==> config.mk <==
export PLATFORM = ihp-sg13g2
export DESIGN_NAME = raw_hazard_ctrl
export DESIGN_NICKNAME = d
export VERILOG_FILES = /design/src/rtl/raw_hazard_ctrl.sv
export SDC_FILE = /design/constraint.sdc
export NUM_CORES = 1
export LEC_CHECK = 0
export BUFFER_PORTS_ARGS = -buffer_cell sg13g2_buf_4
export CORE_MARGIN = 25
export CORE_UTILIZATION = 51
export CTS_BUF_LIST = sg13g2_buf_16
export CTS_CLUSTER_SIZE = 5
export DETAILED_ROUTE_END_ITERATION = 7
export PLACE_DENSITY = 0.78
export SLEW_MARGIN = 10
export SYNTH_ARGS = -nofsm -noshare
export SYNTH_HDL_FRONTEND = slang
export SYNTH_SLANG_ARGS = --single-unit
==> constraint.sdc <==
create_clock -name clk -period 1.6 [get_ports clk]
set_clock_uncertainty 0.2 [all_clocks]
set_input_delay 0.24 -clock clk [delete_from_list [all_inputs] [get_ports clk]]
set_output_delay 0.24 -clock clk [all_outputs]
set_load 0.01 [all_outputs]
==> src/rtl/raw_hazard_ctrl.sv <==
// Hazard/forwarding controller for a 5-stage RV32I pipeline: tracks destination
// registers per stage and derives bypass selects, forwarding selects and load-use stalls.
module raw_hazard_ctrl #(
  parameter int REG_W = 5,
  parameter int CNT_W = 32
) (
  input  logic             clk,
  input  logic             rst,
  input  logic             id_valid_i,
  input  logic [REG_W-1:0] id_rs1_i,
  input  logic [REG_W-1:0] id_rs2_i,
  input  logic             id_use_rs1_i,
  input  logic             id_use_rs2_i,
  input  logic [REG_W-1:0] id_rd_i,
  input  logic             id_regwrite_i,
  input  logic             id_memread_i,
  input  logic             flush_i,
  input  logic             mem_stall_i,
  input  logic             cnt_clr_i,
  output logic             mux_Sel_RAW_ID_rs1,
  output logic             mux_Sel_RAW_ID_rs2,
  output logic [1:0]       fwd_ex_rs1,
  output logic [1:0]       fwd_ex_rs2,
  output logic             pc_en_o,
  output logic             ifid_en_o,
  output logic             idex_bubble_o,
  output logic             ifid_flush_o,
  output logic             loaduse_stall_o,
  output logic [CNT_W-1:0] stall_cnt_o
);

  // Shadow destination state for EX, MEM and WB
  logic [1:0][REG_W-1:0] ex_rs_reg;
  logic [REG_W-1:0]      ex_rd_reg, mem_rd_reg, wb_rd_reg;
  logic                  ex_regwrite_reg, mem_regwrite_reg, wb_regwrite_reg;
  logic                  ex_memread_reg;
  logic [CNT_W-1:0]      stall_cnt_reg;

  logic [1:0][REG_W-1:0] id_rs;
  logic [1:0]            id_use;
  logic [1:0]            id_bypass;
  logic [1:0][1:0]       fwd_sel;
  logic [1:0]            ex_hit;
  logic                  loaduse;
  logic                  ex_load_bubble;

  assign id_rs  = {id_rs2_i, id_rs1_i};
  assign id_use = {id_use_rs2_i, id_use_rs1_i};

  // A stage "writes x" only for a real write to a non-zero register
  function automatic logic writes(input logic rw, input logic [REG_W-1:0] rd,
                                  input logic [REG_W-1:0] x);
    return rw && (rd != '0) && (rd == x);
  endfunction

  generate
    for (genvar gi = 0; gi < 2; gi++) begin : g_operand
      assign id_bypass[gi] = id_valid_i & id_use[gi]
                           & writes(wb_regwrite_reg, wb_rd_reg, id_rs[gi]);
      // EX/MEM result is younger than MEM/WB, so it takes precedence
      assign fwd_sel[gi] = writes(mem_regwrite_reg, mem_rd_reg, ex_rs_reg[gi]) ? 2'b10 :
                           writes(wb_regwrite_reg,  wb_rd_reg,  ex_rs_reg[gi]) ? 2'b01 :
                                                                                 2'b00;
      assign ex_hit[gi] = id_use[gi] & writes(ex_regwrite_reg, ex_rd_reg, id_rs[gi]);
    end
  endgenerate

  assign mux_Sel_RAW_ID_rs1 = id_bypass[0];
  assign mux_Sel_RAW_ID_rs2 = id_bypass[1];
  assign fwd_ex_rs1         = fwd_sel[0];
  assign fwd_ex_rs2         = fwd_sel[1];
  assign loaduse            = id_valid_i & ex_memread_reg & (|ex_hit);
  assign loaduse_stall_o    = loaduse;
  assign stall_cnt_o        = stall_cnt_reg;

  always_comb begin
    pc_en_o       = 1'b1;
    ifid_en_o     = 1'b1;
    idex_bubble_o = 1'b0;
    ifid_flush_o  = 1'b0;
    if (mem_stall_i) begin
      pc_en_o   = 1'b0;
      ifid_en_o = 1'b0;
    end else if (flush_i) begin
      ifid_flush_o  = 1'b1;
      idex_bubble_o = 1'b1;
    end else if (loaduse) begin
      pc_en_o       = 1'b0;
      ifid_en_o     = 1'b0;
      idex_bubble_o = 1'b1;
    end
  end

  assign ex_load_bubble = idex_bubble_o | ~id_valid_i;

  always_ff @(posedge clk) begin
    if (rst) begin
      ex_rs_reg        <= '0;
      ex_rd_reg        <= '0;
      ex_regwrite_reg  <= 1'b0;
      ex_memread_reg   <= 1'b0;
      mem_rd_reg       <= '0;
      mem_regwrite_reg <= 1'b0;
      wb_rd_reg        <= '0;
      wb_regwrite_reg  <= 1'b0;
    end else if (!mem_stall_i) begin
      wb_rd_reg        <= mem_rd_reg;
      wb_regwrite_reg  <= mem_regwrite_reg;
      mem_rd_reg       <= ex_rd_reg;
      mem_regwrite_reg <= ex_regwrite_reg;
      if (ex_load_bubble) begin
        ex_rs_reg       <= '0;
        ex_rd_reg       <= '0;
        ex_regwrite_reg <= 1'b0;
        ex_memread_reg  <= 1'b0;
      end else begin
        ex_rs_reg       <= id_rs;
        ex_rd_reg       <= id_rd_i;
        ex_regwrite_reg <= id_regwrite_i;
        ex_memread_reg  <= id_memread_i;
      end
    end
  end

  // Counts only stalls that actually cost a cycle; saturates instead of wrapping
  always_ff @(posedge clk) begin
    if (rst || cnt_clr_i) begin
      stall_cnt_reg <= '0;
    end else if (loaduse && !flush_i && !mem_stall_i && !(&stall_cnt_reg)) begin
      stall_cnt_reg <= stall_cnt_reg + 1'b1;
    end
  end

endmodule

After elaboration in Yosys (flattened, before gate mapping)
Cells that the tools add are included.
Storage, ports and cells
  register bits: 61
  latch bits: 0
  bits in writable memories: 0
  ROM bits: 0
  output and inout bits: 43
  word-level logic and storage cells: 68
  memories kept: 0
Cells by class
  $add $sub $neg: 1
  $mul: 0
  div/mod/pow operators: 0
  $lt $le $gt $ge: 0
  eq/ne operators: 8
  shift-type cells: 0
  multiplexer cells: 16
  bitwise operators: 10
  reduce and logical (&&, ||, !) cells: 23
Operators with widths (count)
  $eq 5x5->1: 8
  $add 32x1->32 const B: 1
  $reduce_and 32->1: 1
  $reduce_bool 5->1: 3
  $logic_and 1x1->1: 14
  $mux 1: 12
  $mux 10: 1
  $and 1x1->1: 8
  $mux 5: 1
  $mux 2: 2
  $logic_not 1->1: 3
  $reduce_or 2->1: 1
  $logic_or 1x1->1: 1
  $not 1->1: 1
  $or 1x1->1: 1

Longest topological paths before layout
Gate-level depths: netlist of run 1.
  depth in word-level cells: 11
  mapped depth: 8

Worst setup path before layout of run 1
Ideal clock, no wire load.
  path kind: register to register
  start point: register stall_cnt_reg[1] (netlist: stall_cnt_o[1])
  end point: register stall_cnt_reg[15] (netlist: stall_cnt_o[15])
  arrival time: 1.266 ns
  required time: 1.282 ns
  slack: 0.016 ns
  cell stages (with the launch flop): 7
  path buffers: 0
  cell sequence: dfrbpq_1 -> and4_1 -> and3_2 -> nand4_1 -> nor4_2 -> nand3_1 -> mux2_1
On the way
  word-level cells in the longest chain between the ends: 3
RTL lines
  start: declaration: line 37  | logic [CNT_W-1:0] stall_cnt_reg;
  start signal: assignment: line 130  | stall_cnt_reg <= stall_cnt_reg + 1'b1;
  branches (longest 3 deep; another with $add 32x1->32)
Several ways; the timed one is not identified.
A chain may end at the register's enable or synchronous reset.

Worst setup path in the final report of run 1
  start point: register ex_rd_reg[4]
  end point: register stall_cnt_reg[1] (netlist: stall_cnt_o[1])
On the way
  word-level cells in the longest chain between the ends: 9
RTL lines
  start: declaration: line 34  | logic [REG_W-1:0] ex_rd_reg, mem_rd_reg, wb_rd_reg;
  start signal: assignment: line 118  | ex_rd_reg <= id_rd_i;
  $reduce_bool 5->1: line 53  | return rw && (rd != '0) && (rd == x);
  $logic_and 1x1->1 (2 in a row): line 53
  $and 1x1->1: line 64  | assign ex_hit[gi] = id_use[gi] & writes(ex_regwrite_reg, ex_rd_reg, id_rs[gi]);
  $reduce_or 2->1 *: line 72  | assign loaduse = id_valid_i & ex_memread_reg & (|ex_hit);
  $and 1x1->1 *: line 72
  $logic_and 1x1->1 * (3 in a row): line 129  | end else if (loaduse && !flush_i && !mem_stall_i && !(&stall_cnt_reg)) begin
Every way passes the cells marked *; elsewhere a longest branch is shown, timed or not.

==> results of run 1 <==
-- worst min path at each step --
| stage | start | endpoint | slack, ns |
|---|---|---|---|
| after floorplan | wb_regwrite_reg$_SDFFE_PP0N_ | wb_regwrite_reg$_SDFFE_PP0N_ | 0.08 |
| after global placement | stall_cnt_o[31]$_SDFFE_PP0P_ | stall_cnt_o[31]$_SDFFE_PP0P_ | 0.10 |
| after detailed placement | wb_rd_reg[2]$_SDFFE_PP0N_ | wb_rd_reg[2]$_SDFFE_PP0N_ | 0.11 |
| after CTS | id_memread_i | ex_memread_reg$_SDFFE_PP0N_ | 0.006 |
| after global routing | id_memread_i | ex_memread_reg$_SDFFE_PP0N_ | 0.009 |
| final | id_memread_i | ex_memread_reg$_SDFFE_PP0N_ | 0.03 |
-- metal layers --
metal / global-route usage [%] / up-vias / share of wire, %
Metal5: 0 / - / 0
Metal4: 0.208 / 0 / 3.8
Metal3: 11.3 / 108 / 40
Metal2: 20.5 / 1579 / 57
Metal1: - / 1755 / -
-- critical path, stage by stage, from the launching register on --
cell and delay, ns:
dfrbpq_2 0.21, buf_1 0.08, buf_2 0.08, nor4_2 0.05, a21oi_2 0.08, nand3b_1 0.11, buf_4 0.10, buf_4 0.10
buf_4 0.11, nor4_2 0.19, xnor2_1 0.15, nor2_1 0.05
-- Yosys cell counts, drive strengths merged --
| cell type | number | share of area, % |
|---|---|---|
| inv | 8 | 0.68 |
| nor2b | 2 | 0.28 |
| a22oi | 1 | 0.17 |
| nor3 | 4 | 0.80 |
| or2 | 1 | 0.14 |
| or4 | 2 | 0.46 |
| xnor2 | 32 | 7.3 |
| a21o | 20 | 4.0 |
| dfrbpq | 61 | 47 |
| nand3b | 1 | 0.20 |
| o21ai | 2 | 0.28 |
| nor2 | 36 | 4.1 |
| and2 | 33 | 4.7 |
| nand2b | 15 | 2.1 |
| nand4 | 8 | 1.4 |
| nor4 | 24 | 5.0 |
| a21oi | 20 | 2.8 |
| and4 | 7 | 1.6 |
| xor2 | 24 | 5.5 |
| nand3 | 18 | 2.6 |
| mux2 | 10 | 2.8 |
| nand2 | 26 | 3.0 |
| buf | 19 | 2.3 |
| and3 | 4 | 0.80 |
| tiehi | 1 | 0.11 |
-- per-stage QoR --
stage / area (sq um) / total power [mW] / std cells / setup TNS, ns
CTS: 9230 / 4.37 / 591 / -0.147
finish: 9610 / 4.37 / 611 / -0.491
global placement: 8280 / 2.26 / 563 / -0.0882
global route: 9610 / 4.47 / 611 / -4.49
floorplan: 6800 / 2.19 / 439 / 0
detailed placement: 8280 / 2.27 / 563 / -0.627
-- cell usage in the layout, fill, tap and decap left out, types with 15 or more instances in the layout --
cell / instances
nor2_1: 33
xnor2_1: 32
nand3_1: 18
nand2b_1: 15
tiehi: 61
xor2_1: 24
nand2_1: 22
nor4_2: 20
a21o_1: 20
and2_1: 33
a21oi_1: 18
buf_1: 77
dfrbpq_1: 50
buf_16: 17
buf_4: 74
-- power breakdown --
| group | internal, mW | switching [mW] |
|---|---|---|
| Sequential | 2.09 | 0.00971 |
| Combinational | 0.0868 | 0.0946 |
| Clock | 1.53 | 0.560 |
-- cells by family (layout without fill, tap and decap cells) --
| logic type | Yosys count | count (layout) | synth area share [%] |
|---|---|---|---|
| simple gates | 181 | 181 | 27.1 |
| other cells | 1 | 61 | 0.114 |
| buf+inv | 27 | 199 | 2.99 |
| flops | 61 | 61 | 46.9 |
| compound gates | 43 | 43 | 7.29 |
| mux | 10 | 10 | 2.85 |
| xor+xnor | 56 | 56 | 12.8 |
-- timing repair --
| action | CTS | global route |
|---|---|---|
| setup endpoints to repair | 29 | 51 |
| hold buffers | 2 | 0 |
| resized for setup | 17 | 36 |
| hold endpoints to repair | 2 | 0 |
| pin swaps | 11 | 52 |
| setup buffers | 6 | 20 |
-- cell type report --
cell class | count | area, sq um
Clock buffer | 17 | 771
Clock inverter | 3 | 16.3
Fill cell | 462 | 2540
Inverter | 8 | 43.5
Multi-Input combinational cell | 290 | 3400
Sequential cell | 61 | 3010
Tie cell | 61 | 443
Timing Repair Buffer | 171 | 1930
==> metrics.txt, run 1 <==
run status=finished, violations left; violations in the final reports=fanout limit, setup timing; warning count from the yosys run=1; data arrival time of the critical path=1.53 ns; layout cell share with drive strength beyond 1=25.5%; largest net degree at the start of global routing=17; detail-routed via count per cell=around 5.6; Max Slew Vio Count=0; biggest fanout along the worst timing path=8; Die Height=162 um; share of the cycle needed by the critical path after routing=102%; clock root buffer=buf_16; worst slew margin relative to its limit=91.5%; worst-case setup margin in the final layout=-0.0399 ns; worst slack on hold paths=0.0299 ns; worst ir drop on vdd=0.0276 V; number of clock sinks=61; Worst Hold Class=in2reg; DIE AREA=26200 sq um; DIE WIDTH=162 um; Max Clk Rate=0.610 GHz; area growth from synthesis to final layout=51.0%; endpoint of the lowest-slack register-to-register path=stall_cnt_o[1]$_SDFFE_PP0P_; Metal3 wirelength from detailed routing=about 6 mm; Register-to-Register Path Depth=11; number of CTS-inserted buffers=17; count of vias placed by the detailed router=between 3k and 4k; clock tree from TritonCTS=built; FF-to-FF Start=ex_rd_reg[4]$_SDFFE_PP0N_; power per cell area=455 nW/um^2; count of H-tree levels built during CTS=4; setup slack after placement=-0.0863 ns; number of max-fanout violations in the final report=1; Taps Inserted=0; iteration-0 DRC count of the detailed router=around 220; initial standard-cell utilization of the core=52.4%; leakage=about 240 nW; share of the yosys chip area belonging to registers=46.9%; WL Metal2=8.73 mm; final setup violating endpoints=25; number of antenna violations at the first check in global routing=0; Critical path destination=stall_cnt_o[1]$_SDFFE_PP0P_; Final Hold Viols=0; Initial DRT Pass Iterations=4; insertion delay of the later-clocked pin in the worst-skew pair=0.21 ns; final routed DRC violation total=0; Hold Crit Depth=2; number of unique standard cell types used by synthesis=30; global placement routability congestion=0.501; placed wire-length estimate=11.0 mm; core area=12200 sq um; vias in the first global route=around 3.4k; launch point of the worst path=ex_rd_reg[4]$_SDFFE_PP0N_; slew at the pin closest to its max-slew limit=approximately 0.21 ns; Metal4 Wirelength=just under 600 um; RSZ-0062 raised after global routing=yes; cells after synthesis=379; worst reg-to-reg setup slack=-0.04 ns; maximum clock path buffer count=2; number of port buffers=67; overflow left after global routing=0; critical path start-end classification=reg2reg; Critical Path Start Type=register; final standard cell utilization of the core=79.1%; number of diodes=0; synthesized cell area=6370 sq um; post-synthesis area per instance=16.8 sq um; top-level I/O count=68; floorplan row count=29; detailed-route wire length=15.4 mm; Critical Path RT=1.49 ns; wire length of the first global-routing pass=22.8 mm; crit path capture type=register; number of nets in the finished design=635; Routed Antenna Nets=0; final period demand of the worst path=1.64 ns; flip-flop count of the largest register, all copies and words added=32; FF+latch count, synth=61; number of max-capacitance violations reported=0; average detailed-routed wire length per instance=25.2 um; total global-route track usage=7.72%; Clock transition at path regs=0.02 ns
No activity file was read; power rests on OpenSTA's default activity.
==> inputs of run 2 (changes only) <==
--- a/config.mk
+++ b/config.mk
@@ -7,11 +7,11 @@
 export LEC_CHECK = 0
 export BUFFER_PORTS_ARGS = -buffer_cell sg13g2_buf_4
 export CORE_MARGIN = 25
-export CORE_UTILIZATION = 51
+export CORE_UTILIZATION = 61
 export CTS_BUF_LIST = sg13g2_buf_16
 export CTS_CLUSTER_SIZE = 5
 export DETAILED_ROUTE_END_ITERATION = 7
-export PLACE_DENSITY = 0.78
+export PLACE_DENSITY = 0.87
 export SLEW_MARGIN = 10
 export SYNTH_ARGS = -nofsm -noshare
 export SYNTH_HDL_FRONTEND = slang
==> constraint.sdc (replaced) <==
create_clock -name clk -period 2.03 [get_ports clk]
set_clock_uncertainty 0.2 [all_clocks]
set_input_delay 0.3045 -clock clk [delete_from_list [all_inputs] [get_ports clk]]
set_output_delay 0.3045 -clock clk [all_outputs]
set_load 0.01 [all_outputs]
==> metrics.txt, run 2 (same netlist as run 1, synthesis figures left out) <==
flip-flop count of the largest register, all copies and words added=32; Initial DRT Pass Iterations=4; DIE WIDTH=around 150 um; biggest fanout along the worst timing path=8; count of H-tree levels built during CTS=4; number of port buffers=67; iteration-0 DRC count of the detailed router=229; clock tree from TritonCTS=built; average detailed-routed wire length per instance=25.8 um; wire length of the first global-routing pass=~22 mm; Most common cell on crit path=buf_1; critical path start-end classification=reg2reg; number of CTS-inserted buffers=17; detail-routed via count per cell=around 5.8; leakage=162 nW; Register-to-Register Path Depth=9; violations in the final reports=fanout limit; worst reg-to-reg setup slack=between 0.15 and 0.2 ns; number of antenna violations at the first check in global routing=0; Critical Path RT=approximately 1.9 ns; RSZ-0062 raised after global routing=no; commonest non-fill, non-tap cell in the layout=buf_4; cell with the largest stage delay on the worst path=dfrbpq_1; Critical Path Start Type=register; detailed-route wire length=13.7 mm; global placement routability congestion=around 0.54; Taps Inserted=0; layout cell share with drive strength beyond 1=17.7%; commonest non-fill, non-tap cells in the layout=67 x buf_4, 61 x dfrbpq_1, 61 x tiehi, 36 x nor2_1, 33 x and2_1; Placed Cells=511; FF-to-FF Start=ex_rd_reg[0]$_SDFFE_PP0N_; Metal4 Wirelength=374 um; worst ir drop on vdd=0.00364 V; share of the cycle needed by the critical path after routing=91.2%; Worst Hold Class=in2reg; final period demand of the worst path=between 1.5 and 2 ns; hold path startpoint=id_rd_i[1]; clock root buffer=buf_16; total global-route track usage=8.28%; Clock transition at path regs=0.02 ns; Metal3 wirelength from detailed routing=6.22 mm; Max Slew Vio Count=0; slew at the pin closest to its max-slew limit=0.307 ns; list of cells traversed by the critical path=xor2_1 -> nor4_2 -> a22oi_1 -> buf_1 -> buf_1 -> nor3_1 -> buf_1 -> nand2_1 -> mux2_1; vias in the first global route=between 3k and 4k; number of max-fanout violations in the final report=1; Final Hold Viols=0; worst slew margin relative to its limit=87.8%; top-level I/O count=a little under 70; overflow left after global routing=0; area growth from synthesis to final layout=35.0%; Die Height=152 um; final routed DRC violation total=0; number of max-capacitance violations reported=0; run status=finished, violations left; initial standard-cell utilization of the core=64.0%; count of placed standard cells in the final layout, fillers left out=~530; count of vias placed by the detailed router=3057; number of diodes=0; number of nets in the finished design=roughly 560; maximum clock path buffer count=2; DIE AREA=23200 sq um; crit path capture type=register; Final Power=around 3.4 mW; core area=9950 sq um; final standard cell utilization of the core=86.4%; floorplan row count=26; Routed Antenna Nets=0; number of clock sinks=61; largest net degree at the start of global routing=17; endpoint of the lowest-slack register-to-register path=stall_cnt_o[19]$_SDFFE_PP0P_; data arrival time of the critical path=between 1.5 and 2 ns; insertion delay of the later-clocked pin in the worst-skew pair=around 0.21 ns; final setup violating endpoints=0; Max Clk Rate=0.540 GHz; peak per-stage delay on the critical path=0.27 ns; Post-Route Setup TNS=0 ns; Hold Crit Depth=2; WHS Endpoint=ex_rd_reg[1]$_SDFFE_PP0N_; worst slack on hold paths=around 0.082 ns; power per cell area=398 nW/um^2; placed wire-length estimate=10.3 mm; WL Metal2=7.10 mm
==> run 2: cell types whose count changed in the layout (fill, tap and decap cells not counted), moves of 3 or more <==
cell | previous run | this run
nor4_2 | 20 | 5
nor2_1 | 33 | 36
nor4_1 | 4 | 19
buf_2 | 11 | 1
nand2_2 | 4 | 0
buf_1 | 77 | 23
nor2_2 | 3 | 0
dfrbpq_1 | 50 | 61
nand2_1 | 22 | 26
buf_4 | 74 | 67
buf_8 | 7 | 0
dfrbpq_2 | 11 | 0
==> run 2: metal layers <==
metal | part of all wire [%] | vias to the layer above | GRT usage [%]
Metal1 | - | 1589 | -
Metal4 | 2.7 | 0 | 0.289
Metal2 | 52 | 1404 | 20.5
Metal5 | 0 | - | 0
Metal3 | 45 | 64 | 13.2
==> run 2: repair_timing <==
action	in CTS	in global routing
resized for setup	0	1
hold buffers	0	0
setup buffers	0	0
endpoints found under the setup margin	0	2
endpoints found under the hold margin	0	0
==> run 2: final cells by class <==
type                       count  area [sq um]
clock buffer                  17           771
clock inverter                 3          16.3
fill                         316          1360
inverter                       8          43.5
multi-input combinational    290          3190
sequential                    61          2990
tie                           61           443
timing repair buffer          91          1150
==> run 2: report_power, final <==
group | internal [mW] | switching, mW
combinational | 0.0570 | 0.0653
clock | 1.21 | 0.434
sequential | 1.64 | 0.00943
total | 2.91 | 0.509
==> run 2: worst max-delay path by stage <==
stage	cells after the start	startpoint	endpoint	slack [ns]
floorplan	7	id_rs1_i[4]	pc_en_o	0.37
global placement	10	id_rs2_i[4]	stall_cnt_o[22]$_SDFFE_PP0P_	0.19
detailed placement	10	id_rs1_i[3]	stall_cnt_o[19]$_SDFFE_PP0P_	0.18
CTS	6	ex_rd_reg[0]$_SDFFE_PP0N_	ifid_en_o	0.12
global route	7	ex_rd_reg[3]$_SDFFE_PP0N_	stall_cnt_o[10]$_SDFFE_PP0P_	0.1
finish	9	ex_rd_reg[0]$_SDFFE_PP0N_	stall_cnt_o[19]$_SDFFE_PP0P_	0.18
==> run 2: worst max-delay path, delay by kind of cell (launching register included) <==
kind            cells  cell delay [ns]
xor+xnor            1             0.12
mux                 1             0.15
flops               1             0.27
buf+inv             3             0.45
compound gates      1             0.15
simple gates        3             0.39
==> run 2: through the flow <==
stage               worst slack, ns  area [sq um]
floorplan                     0.370          6800
finish                        0.179          8600
global placement              0.190          7810
detailed placement            0.176          7810
CTS                           0.117          8590
global route                 0.0955          8600
